File: src/rtl/fib_verificador.sv
// Fibonacci stream checker: locks on a 0 term, tracks the expected term pair,
// pulses erro on mismatches, counts complete periods and saturating errors.
module fib_verificador #(
  parameter int unsigned LARGURA   = 4,
  parameter int unsigned LARG_CONT = 8
) (
  input  logic                 clock,
  input  logic                 resete,
  input  logic                 entrada_valida,
  input  logic [LARGURA-1:0]   entrada,
  output logic                 travado,
  output logic                 erro,
  output logic [LARGURA-1:0]   esperado,
  output logic [LARG_CONT-1:0] periodos,
  output logic [LARG_CONT-1:0] erros
);

  typedef enum logic {
    BUSCA   = 1'b0,
    TRAVADO = 1'b1
  } estado_t;

  localparam logic [LARGURA-1:0]   ZERO     = LARGURA'(0);
  localparam logic [LARGURA-1:0]   UM       = LARGURA'(1);
  localparam logic [LARG_CONT-1:0] CONT_UM  = LARG_CONT'(1);
  localparam logic [LARG_CONT-1:0] CONT_MAX = '1;

  estado_t              estado_q, estado_d;
  logic [LARGURA-1:0]   a_q, a_d;
  logic [LARGURA-1:0]   b_q, b_d;
  logic                 erro_q, erro_d;
  logic [LARG_CONT-1:0] periodos_q, periodos_d;
  logic [LARG_CONT-1:0] erros_q, erros_d;

  // b_q is the term expected next; a_q is the one after it.
  always_comb begin
    estado_d   = estado_q;
    a_d        = a_q;
    b_d        = b_q;
    erro_d     = 1'b0;
    periodos_d = periodos_q;
    erros_d    = erros_q;
    if (entrada_valida) begin
      case (estado_q)
        BUSCA: begin
          if (entrada == ZERO) begin
            estado_d = TRAVADO;
            a_d      = UM;
            b_d      = UM;
          end
        end
        TRAVADO: begin
          if (entrada == b_q) begin
            if (b_q[LARGURA-1]) begin
              a_d        = UM;
              b_d        = ZERO;
              periodos_d = periodos_q + CONT_UM;
            end else begin
              a_d = a_q + b_q;
              b_d = a_q;
            end
          end else begin
            erro_d = 1'b1;
            if (erros_q != CONT_MAX) begin
              erros_d = erros_q + CONT_UM;
            end
            // A mismatching 0 is itself a valid lock point.
            if (entrada == ZERO) begin
              a_d = UM;
              b_d = UM;
            end else begin
              estado_d = BUSCA;
              a_d      = UM;
              b_d      = ZERO;
            end
          end
        end
        default: begin
          estado_d = BUSCA;
        end
      endcase
    end
  end

  always_ff @(posedge clock or negedge resete) begin
    if (!resete) begin
      estado_q   <= BUSCA;
      a_q        <= UM;
      b_q        <= ZERO;
      erro_q     <= 1'b0;
      periodos_q <= '0;
      erros_q    <= '0;
    end else begin
      estado_q   <= estado_d;
      a_q        <= a_d;
      b_q        <= b_d;
      erro_q     <= erro_d;
      periodos_q <= periodos_d;
      erros_q    <= erros_d;
    end
  end

  assign travado  = (estado_q == TRAVADO);
  assign erro     = erro_q;
  assign esperado = b_q;
  assign periodos = periodos_q;
  assign erros    = erros_q;

endmodule

File: config.mk
export PLATFORM = ihp-sg13g2
export DESIGN_NAME = fib_verificador
export DESIGN_NICKNAME = d
export VERILOG_FILES = /design/src/rtl/fib_verificador.sv
export SDC_FILE = /design/constraint.sdc
export NUM_CORES = 1
export LEC_CHECK = 0
export ABC_AREA = 1
export ABC_CLOCK_PERIOD_IN_PS = 3000
export BUFFER_PORTS_ARGS = -buffer_cell sg13g2_buf_2
export CORE_MARGIN = 17
export CORE_UTILIZATION = 45
export DETAILED_ROUTE_END_ITERATION = 16
export HOLD_SLACK_MARGIN = 0.08
export PLACE_DENSITY = 0.68
export SETUP_SLACK_MARGIN = 0.4
export SLEW_MARGIN = 25
export SYNTH_ARGS = -nofsm -noshare
export SYNTH_HDL_FRONTEND = slang
export SYNTH_SLANG_ARGS = --single-unit
File: constraint.sdc
create_clock -name clock -period 3 [get_ports clock]
set_input_delay 0.45 -clock clock [delete_from_list [all_inputs] [get_ports clock]]
set_output_delay 0.45 -clock clock [all_outputs]
set_load 0.05 [all_outputs]
==> summary.txt, run 1 <==
Yosys
  – Cell count after synthesis: 164
  – Area fraction in and, or, nand and nor cells after synthesis: between 20% and 30%
  – Compound-gate portion of the synthesized area: around 5.5%
  – Seq/Total Area, Yosys: 50.4%
  – Mux cell area share after synthesis: 0%
  – Synthesized area: ~2500 µm²
  – Ys Warns: 1
  – Syn_nets: 171
  – Main combinational cell family by area after synthesis: simple AND/OR/NAND/NOR gates
  – Synthesized area per cell: 15.4 µm²
  – Yosys reg bits: 26
  – Xor and xnor fraction of the mapped netlist area: 10.9%
  – Unique masters post-synth: 20

CTS
  – # Post-CTS Setup Buffers: 0
  – CTS tree: done
  – CTS Sinks: 26
  – Worst-Skew Late Latency: 0.20 ns
  – CTS Hold Bufs: 0
  – Clock slew at reported path FFs: 0.05 ns
  – CTS resizes: 0
  – CTS Buffer Depth: 2
  – Clock root buffer: buf_4
  – H-tree depth: 2
  – Total CTS buffers: 5

Run status
  – Status: finished, final reports clean

STA
  – Unrepaired setup endpoints after global routing: no
  – Min cycle time layout: 1.23 ns
  – Slew margin rel.: between 80% and 90%
  – Max Freq: 812 MHz
  – Setup TNS: 0 ns
  – Hold Vio Cnt, Final: 0
  – Worst Clk Skew: 0.00421 ns
  – Setup WS post-layout: between 1.5 and 2 ns
  – Max-fanout violation count: 0
  – Final-report max-slew violation count: 0
  – Setup violators final: 0
  – Worst Tran Pin Value: 0.335 ns
  – Fin crit share: 41.1%

Global route
  – Global-route wire length before repair: 7540 µm
  – Vias in the first global route: 1,194
  – Antenna violations before repair: 0
  – GRT Residual Overflow: 0
  – Total GRT Usage: 5.80%
  – Largest net degree at the start of global routing: 9

Route
  – Post-route DRC: 0
  – Routed length on Metal4: 84 µm
  – Metal2 wire length: 2550 µm
  – Routed WL: 4490 µm
  – DR pass1 iterations: 4
  – Via density: 5.70
  – Drt first-iter violations: between 100 and 150
  – Final routed wire length divided by cell count: approximately 22 µm
  – Via Count: between 1,000 and 1,500
  – Metal3 wire length: 1860 µm
  – Antenna viol nets, final: 0

Critical path
  – Worst Path Required: 3.08 ns
  – Critical path endpoint: periodos[7]
  – Setup crit start kind: input port
  – WP data arrival: about 1.3 ns
  – CP Max Fanout: 8
  – Cells on worst reg2reg path: 6
  – FF-to-FF setup slack: 1.79 ns
  – Reg-to-Reg End: periodos[7]
  – Launching point of the worst reg2reg path: esperado[3]
  – CP Class: input port to register
  – Crit path from: entrada_valida
  – Crit path capture type: register

Power
  – P_leak: between 150 and 200 nW
  – Peak supply drop: between 2 and 2.5 mV
  – Pwr Total: around 0.84 mW
  – Power per Cell Area: 289 nW/µm²

Floorplan
  – Core area: 5340 µm²
  – Die width: 109 µm
  – Initial Util: between 40% and 50%
  – DIE AREA: 11,900 µm²
  – Num ports: 29
  – Tapcells: 0
  – Die Ht: 109 µm
  – Num rows: 19

Layout
  – ANT cells: 0
  – Util after Layout: 54.2%
  – Nets@finish: 210
  – Share of cells above drive strength 1: approximately 22%
  – Most frequent cells in the layout: 30 x nand2_1, 28 x buf_2, 26 x dfrbpq_1, 20 x inv_1, 20 x nand3_1
  – Commonest non-fill, non-tap cell in the layout: nand2_1
  – P&R area growth vs syn: 14.5%

Place
  – Detail Placement HPWL: 3430 µm
  – Port-buffer cells: 28
  – Routability congestion estimate: ~0.47
  – Post-placement setup slack: 1.60 ns

Worst hold path
  – Hold Path Class: register to register

Job
  – Max-cap violations: 0
==> critical path, stage by stage <==
cell and delay, ns:
buf_2 0.07, nand2_2 0.09, inv_1 0.06, nand2_1 0.06, nor3_2 0.26, nand3_1 0.15
nand2_1 0.08, nand2_1 0.08
==> power breakdown <==
group          switching (mW)  total (mW)  internal [mW]
clock network          0.0755       0.139         0.0637
registers              0.0318       0.547          0.516
logic                  0.0951       0.151         0.0554
==> logic make-up (layout without fill, tap and decap cells) <==
logic type | Yosys count | in the layout
xor gates and xnor gates | 19 | 19
DFF | 26 | 26
and+or+nand+nor | 84 | 84
AOI/OAI and AO/OA | 15 | 15
buffers and inverters | 20 | 59
==> worst min-delay path by stage <==
stage,cells past startpoint,from,slack [ns],endpoint
5_1_grt,1,periodos[2],0.31,periodos[2]
3_5_place_dp,1,periodos[3],0.28,periodos[3]
2_1_floorplan,2,a_q[3],0.28,a_q[3]
6_report,1,periodos[3],0.29,periodos[3]
4_1_cts,1,periodos[3],0.29,periodos[3]
3_3_place_gp,1,periodos[3],0.28,periodos[3]
==> Yosys cell counts (all sizes together) <==
cell    number  area share (%)
xnor2       11             6.3
xor2         8             4.6
nor2        15             5.0
buf          1            0.29
nand3       20             7.2
a22oi        1            0.43
nor3         3             1.6
nand2       34              10
o21ai        8             2.9
nor2b        6             2.2
nand4        3             1.3
dfrbpq      26              50
nand2b       2            0.72
a21oi        6             2.2
inv         19             4.2
and3         1            0.50
==> cell type report <==
cell class | instances | area [µm²]
timing repair buffer | 33 | 290
clock inverter | 2 | 10.9
fill | 318 | 2450
clock buffer | 5 | 72.6
sequential | 26 | 1270
multi-input combinational | 118 | 1140
inverter | 19 | 105
==> stage by stage <==
step	std cells	hold WS [ns]	area, µm²
detailed placement	196	0.279	2810
floorplan	164	0.276	2530
global placement	196	0.276	2810
CTS	203	0.295	2900
global route	203	0.314	2900
finish	203	0.288	2900
==> per-layer routing <==
layer / vias to the layer above / global-route usage (%) / part of all wire (%)
Metal2: 505 / 16.4 / 57
Metal1: 629 / - / -
Metal5: - / 0 / 0
Metal3: 23 / 7.96 / 41
Metal4: 0 / 0 / 1.9
==> state kept, by name, summed over array words and instances (netlist names) <==
name	count
travado	1
esperado	4
erros	8
erro	1
a_q	4
periodos	8
Power figures use the tool's default switching activity.
==> run 2, diff against run 1 <==
- ABC_CLOCK_PERIOD_IN_PS: 3000 -> 1300
- clock period: 3 -> 1.3 ns (I/O delays scaled with it)
==> summary.txt, run 2 (same netlist as run 1, synthesis figures left out) <==
Run status
  – Status: finished, final reports clean (unchanged)

Layout
  – Most frequent cells in the layout: 37 x buf_2, 28 x buf_1, 20 x nand3_1, 20 x nand2_1, 19 x inv_1 (was 30 x nand2_1, 28 x buf_2, 26 x dfrbpq_1, 20 x inv_1, 20 x nand3_1)
  – P&R area growth vs syn: 31.6% (was 14.5%)
  – Share of cells above drive strength 1: 38.1% (was 22.2%)
  – Util after Layout: 62.3% (was 54.2%)
  – Commonest non-fill, non-tap cell in the layout: buf_2 (was nand2_1)
  – Nets@finish: 245 (was 210)
  – Final instance area: 3330 µm² (was 2900 µm²)
  – ANT cells: 0 (unchanged)
  – Finished Layout Cells: 239 (was 203)

STA
  – Worst Clk Skew: 0.00569 ns (was 0.00421 ns)
  – Min cycle time layout: around 1 ns
  – Fin crit share: 74.9%
  – Setup TNS: 0 ns (unchanged)
  – Hold Vio Cnt, Final: 0 (unchanged)
  – Max Freq: 1030 MHz
  – Slew margin rel.: 91.1% (was 86.6%)
  – Unrepaired setup endpoints after global routing: yes (was no)
  – Setup violators final: 0 (unchanged)
  – Worst Tran Pin Value: 0.224 ns (was 0.335 ns)
  – Max-fanout violation count: 0 (unchanged)
  – Final-report max-slew violation count: 0 (unchanged)

Critical path
  – CP Class: register to register (was input port to register)
  – Slowest Stage Delay on Critical Path: 0.20 ns (was 0.26 ns)
  – Crit path cell chain: xnor2_1 > nand2_2 > nor3_2 > buf_2 > inv_4 > nor2_2 > xor2_1 (was buf_2 > nand2_2 > inv_1 > nand2_1 > nor3_2 > nand3_1 > nand2_1 > nand2_1)
  – WP data arrival: 1.04 ns (was 1.31 ns)
  – Kind of cell adding the most delay to the critical path: simple AND/OR/NAND/NOR gates (unchanged)
  – Crit path max-delay cell type: dfrbpq_2 (was nor3_2)
  – Crit path from: esperado[1] (was entrada_valida)
  – CP Max Fanout: 3 (was 8)
  – Crit path capture type: register (unchanged)
  – Launching point of the worst reg2reg path: esperado[1] (was esperado[3])
  – Buf/Inv on CP: 2 (unchanged)
  – Worst Path Required: 1.37 ns (was 3.08 ns)
  – Setup crit start kind: register (was input port)

Place
  – Dpl cell area: 2860 µm² (was 2810 µm²)
  – Placed cell count: 197 (was 196)
  – Port-buffer cells: 28 (unchanged)
  – Routability congestion estimate: 0.485 (was 0.469)
  – Detail Placement HPWL: 3490 µm (was 3430 µm)

Global route
  – Antenna violations before repair: 0 (unchanged)
  – Global-route wire length before repair: 8010 µm (was 7540 µm)
  – Largest net degree at the start of global routing: 9 (unchanged)
  – Total GRT Usage: 6.03% (was 5.80%)
  – Vias in the first global route: 1,273 (was 1,194)
  – GRT Residual Overflow: 0 (unchanged)

Route
  – Antenna viol nets, final: 0 (unchanged)
  – Via density: 5.43 (was 5.70)
  – DR pass1 iterations: 4 (unchanged)
  – Post-route DRC: 0 (unchanged)
  – Final routed wire length divided by cell count: 21.3 µm (was 22.1 µm)
  – Routed WL: 5080 µm (was 4490 µm)
  – Via Count: 1,297 (was 1,157)
  – Drt first-iter violations: 41 (was 107)

CTS
  – Total CTS buffers: 5 (unchanged)
  – Clock slew at reported path FFs: 0.05 ns (about the same)
  – CTS tree: done (unchanged)
  – CTS Buffer Depth: 2 (unchanged)
  – Worst-Skew Late Latency: 0.20 ns (about the same)
  – CTS Hold Bufs: 0 (unchanged)
  – Clock root buffer: buf_4 (unchanged)
  – CTS Sinks: 26 (unchanged)
  – H-tree depth: 2 (unchanged)

Power
  – Logic pwr share: 23.4% (was 18.0%)
  – P_leak: 142 nW (was 163 nW)
  – Internal power: 1.55 mW (was 0.635 mW)
  – Switching Share: 25.5% (was 24.2%)
  – Peak supply drop: 6.06 mV (was 2.33 mV)
  – Clock share of power: 16.2% (was 16.6%)
  – Flop pwr share: 60.4% (was 65.4%)
  – Psw: 0.533 mW (was 0.202 mW)
  – Pwr Total: 2.09 mW (was 0.837 mW)
  – Power per Cell Area: 627 nW/µm² (was 289 nW/µm²)

Job
  – Max-cap violations: 0 (unchanged)

Floorplan
  – Core area: 5340 µm² (unchanged)
  – DIE AREA: 11,900 µm² (unchanged)
  – Die width: 109 µm (unchanged)
  – Tapcells: 0 (unchanged)
  – Num rows: 19 (unchanged)
  – Num ports: 29 (unchanged)
  – Initial Util: 47.3% (unchanged)
  – Die Ht: 109 µm (unchanged)

Worst hold path
  – Hold Path Class: input port to async pin (was register to register)
[run 2: area by class of cell]
class                      count  area [µm²]
timing repair buffer          68         608
multi-input combinational    118        1220
inverter                      19         111
sequential                    26        1300
clock inverter                 2        10.9
clock buffer                   6        79.8
fill                         302        2020
[run 2: path summary, 6_finish.rpt]
| check | end | slack, ns | cells after the start |
|---|---|---|---|
| hold / removal | a_q[3] | 0.22 | 1 |
| setup / recovery | periodos[5] | 0.33 | 7 |
| min in group clock | esperado[0] | 0.25 | 4 |
| hold reg to reg | periodos[2] | 0.29 | 1 |
| setup reg to reg | periodos[5] | 0.33 | 7 |
| max in group asynchronous | erros[6] | 0.79 | 2 |
[run 2: repair_timing]
action,4_1_cts,5_1_grt
gates resized for setup,8,20
setup buffers,30,4
hold endpoints to repair,0,0
pin swaps,16,12
endpoints found under the setup margin,21,28
[run 2: power by group through the flow]
| stage | sequential, mW | clock (mW) | combinational, mW |
|---|---|---|---|
| after global routing | 1.27 | 0.368 | 0.529 |
| final | 1.26 | 0.338 | 0.488 |
| after detailed placement | 1.30 | 0 | 0.361 |
| after floorplan | 1.38 | 0 | 0.155 |
| after CTS | 1.26 | 0.340 | 0.440 |
| after global placement | 1.29 | 0 | 0.354 |
[run 2: per-stage QoR]
step	hold WS, ns	worst slack (ns)
after floorplan	0.276	0.277
after global placement	0.275	0.202
after detailed placement	0.277	0.185
after CTS	0.217	0.362
after global routing	0.207	0.257
final	0.216	0.326
[run 2: metal layers]
layer	track usage, %	vias up	routed length (µm)
Metal1	-	701	-
Metal2	16.8	580	2980
Metal3	8.47	16	2030
Metal4	0	0	70
Metal5	0	-	0
==> run 3, diff against run 2 <==
- ABC_CLOCK_PERIOD_IN_PS: 1300 -> 1000
- clock period: 1.3 -> 1 ns (I/O delays scaled with it)
==> summary.txt, run 3 (same netlist as run 1, synthesis figures left out) <==
STA
  – Min cycle time layout: 0.976 ns (was 0.974 ns)
  – Setup WS post-layout: 0.0242 ns (was 0.326 ns)
  – Setup violators final: 0 (unchanged)
  – Worst Clk Skew: 0.00261 ns (was 0.00569 ns)
  – Max-fanout violation count: 0 (unchanged)
  – Worst Tran Pin Value: 0.174 ns (was 0.224 ns)
  – Unrepaired setup endpoints after global routing: yes (unchanged)
  – Max Freq: 1020 MHz (was 1030 MHz)
  – Hold Vio Cnt, Final: 0 (unchanged)
  – Final-report max-slew violation count: 0 (unchanged)
  – Slew margin rel.: 93.1% (was 91.1%)
  – Fin crit share: 97.6% (was 74.9%)
  – Setup TNS: 0 ns (unchanged)

Layout
  – Nets@finish: 259 (was 245)
  – Share of cells above drive strength 1: 40.7% (was 38.1%)
  – Fill cell count: 232 (was 302)
  – Util after Layout: 74.5% (was 62.3%)
  – Most frequent cells in the layout: 32 x buf_1, 25 x buf_8, 22 x nand2_1, 21 x dfrbpq_2 (was 37 x buf_2, 28 x buf_1, 20 x nand3_1, 20 x nand2_1, 19 x inv_1)
  – Final instance area: 3980 µm² (was 3330 µm²)
  – P&R area growth vs syn: 57.3% (was 31.6%)
  – ANT cells: 0 (unchanged)
  – Commonest non-fill, non-tap cell in the layout: buf_1 (was buf_2)

Route
  – Final routed wire length divided by cell count: 21.9 µm (was 21.3 µm)
  – Via density: 5.54 (was 5.43)
  – Metal3 wire length: 1990 µm (was 2030 µm)
  – Routed WL: 5550 µm (was 5080 µm)
  – Drt first-iter violations: 69 (was 41)
  – Metal2 wire length: 3340 µm (was 2980 µm)
  – Via Count: 1,402 (was 1,297)
  – Antenna viol nets, final: 0 (unchanged)
  – DR pass1 iterations: 4 (unchanged)
  – Routed length on Metal4: 222 µm (was 70 µm)
  – Post-route DRC: 0 (unchanged)

Critical path
  – CP Class: register to register (unchanged)
  – Crit path cell chain: xnor2_1 > nand2_2 > nor2_2 > nand2_2 > nor2_2 > nand2_1 > o21ai_1 (was xnor2_1 > nand2_2 > nor3_2 > buf_2 > inv_4 > nor2_2 > xor2_1)
  – Setup crit start kind: register (unchanged)
  – Slowest Stage Delay on Critical Path: 0.23 ns (was 0.20 ns)
  – Crit path capture type: register (unchanged)
  – CP Max Fanout: 5 (was 3)
  – Crit path max-delay cell type: dfrbpq_2 (unchanged)
  – WP data arrival: 1.04 ns (about the same)
  – Worst Path Required: 1.07 ns (was 1.37 ns)

CTS
  – CTS Buffer Depth: 2 (unchanged)
  – CTS Sinks: 26 (unchanged)
  – CTS tree: done (unchanged)
  – Total CTS buffers: 5 (unchanged)
  – H-tree depth: 2 (unchanged)
  – CTS Hold Bufs: 0 (unchanged)
  – Worst-Skew Late Latency: 0.19 ns (was 0.20 ns)
  – Clock root buffer: buf_4 (unchanged)
  – Clock slew at reported path FFs: 0.05 ns (about the same)

Power
  – Power per Cell Area: 798 nW/µm² (was 627 nW/µm²)
  – Peak supply drop: 9.74 mV (was 6.06 mV)
  – P_leak: 127 nW (was 142 nW)
  – Pwr Total: 3.18 mW (was 2.09 mW)

Floorplan
  – Tapcells: 0 (unchanged)
  – Initial Util: 47.3% (unchanged)
  – Num rows: 19 (unchanged)
  – DIE AREA: 11,900 µm² (unchanged)
  – Num ports: 29 (unchanged)
  – Core area: 5340 µm² (unchanged)
  – Die Ht: 109 µm (unchanged)
  – Die width: 109 µm (unchanged)

Global route
  – GRT Residual Overflow: 0 (unchanged)
  – Global-route wire length before repair: 8810 µm (was 8010 µm)
  – Vias in the first global route: 1,375 (was 1,273)
  – Largest net degree at the start of global routing: 9 (unchanged)
  – Total GRT Usage: 6.51% (was 6.03%)
  – Antenna violations before repair: 0 (unchanged)

Run status
  – Status: finished, final reports clean (unchanged)

Place
  – Detail Placement HPWL: 3550 µm (was 3490 µm)
  – Port-buffer cells: 28 (unchanged)
  – Post-placement setup slack: 0.0169 ns (was 0.185 ns)
  – Dpl cell area: 2960 µm² (was 2860 µm²)
  – Routability congestion estimate: 0.479 (was 0.485)

Worst hold path
  – Hold Path Class: input port to async pin (unchanged)

Job
  – Max-cap violations: 0 (unchanged)
## run 3: power by group
group          internal, mW  total, mW  switching [mW]
Clock                 0.202      0.429           0.227
Sequential             1.57       1.64          0.0704
Combinational         0.651       1.11           0.460
## run 3: final timing paths
path                                start  cells past startpoint     endpoint  slack, ns
max                           esperado[3]                      7       a_q[2]       0.02
min in group clock         entrada_valida                      3      travado       0.20
max reg2reg                   esperado[3]                      7       a_q[2]       0.02
min                                resete                      1  esperado[3]       0.20
min reg2reg                        a_q[1]                      2  esperado[1]       0.31
max in group asynchronous          resete                      2  periodos[4]       0.59
## run 3: area by class of cell
cell class / count / area [µm²] / area share (%)
clock buffers: 6 / 79.8 / 2.01
clock inverters: 2 / 10.9 / 0.274
inverters: 19 / 109 / 2.74
multi-input cells: 118 / 1200 / 30.1
flip-flops and latches: 26 / 1310 / 33.0
repair buffers: 82 / 1270 / 31.9
## run 3: what timing repair did
item / CTS / global route
setup buffers: 22 / 15
resized for setup: 73 / 20
setup endpoints to repair: 48 / 48
pin swaps: 12 / 11
## run 3: critical path: cells and delay by family, from the launching register on
kind | cells | cell delay [ns]
simple gates | 5 | 0.47
compound gates | 1 | 0.04
xor+xnor | 1 | 0.11
flops | 1 | 0.23
## run 3: stage by stage
stage / hold WS [ns] / cells
after global routing: 0.190 / 253
after global placement: 0.274 / 208
after detailed placement: 0.279 / 208
final: 0.196 / 253
after floorplan: 0.247 / 164
after CTS: 0.186 / 238
## run 3: per-layer routing
metal   part of all wire, %  GRT usage (%)  up-vias
Metal2                   60           18.8      644
Metal4                  4.0              0        0
Metal3                   36           8.70       30
Metal1                    -              -      728
Metal5                    0              0        -
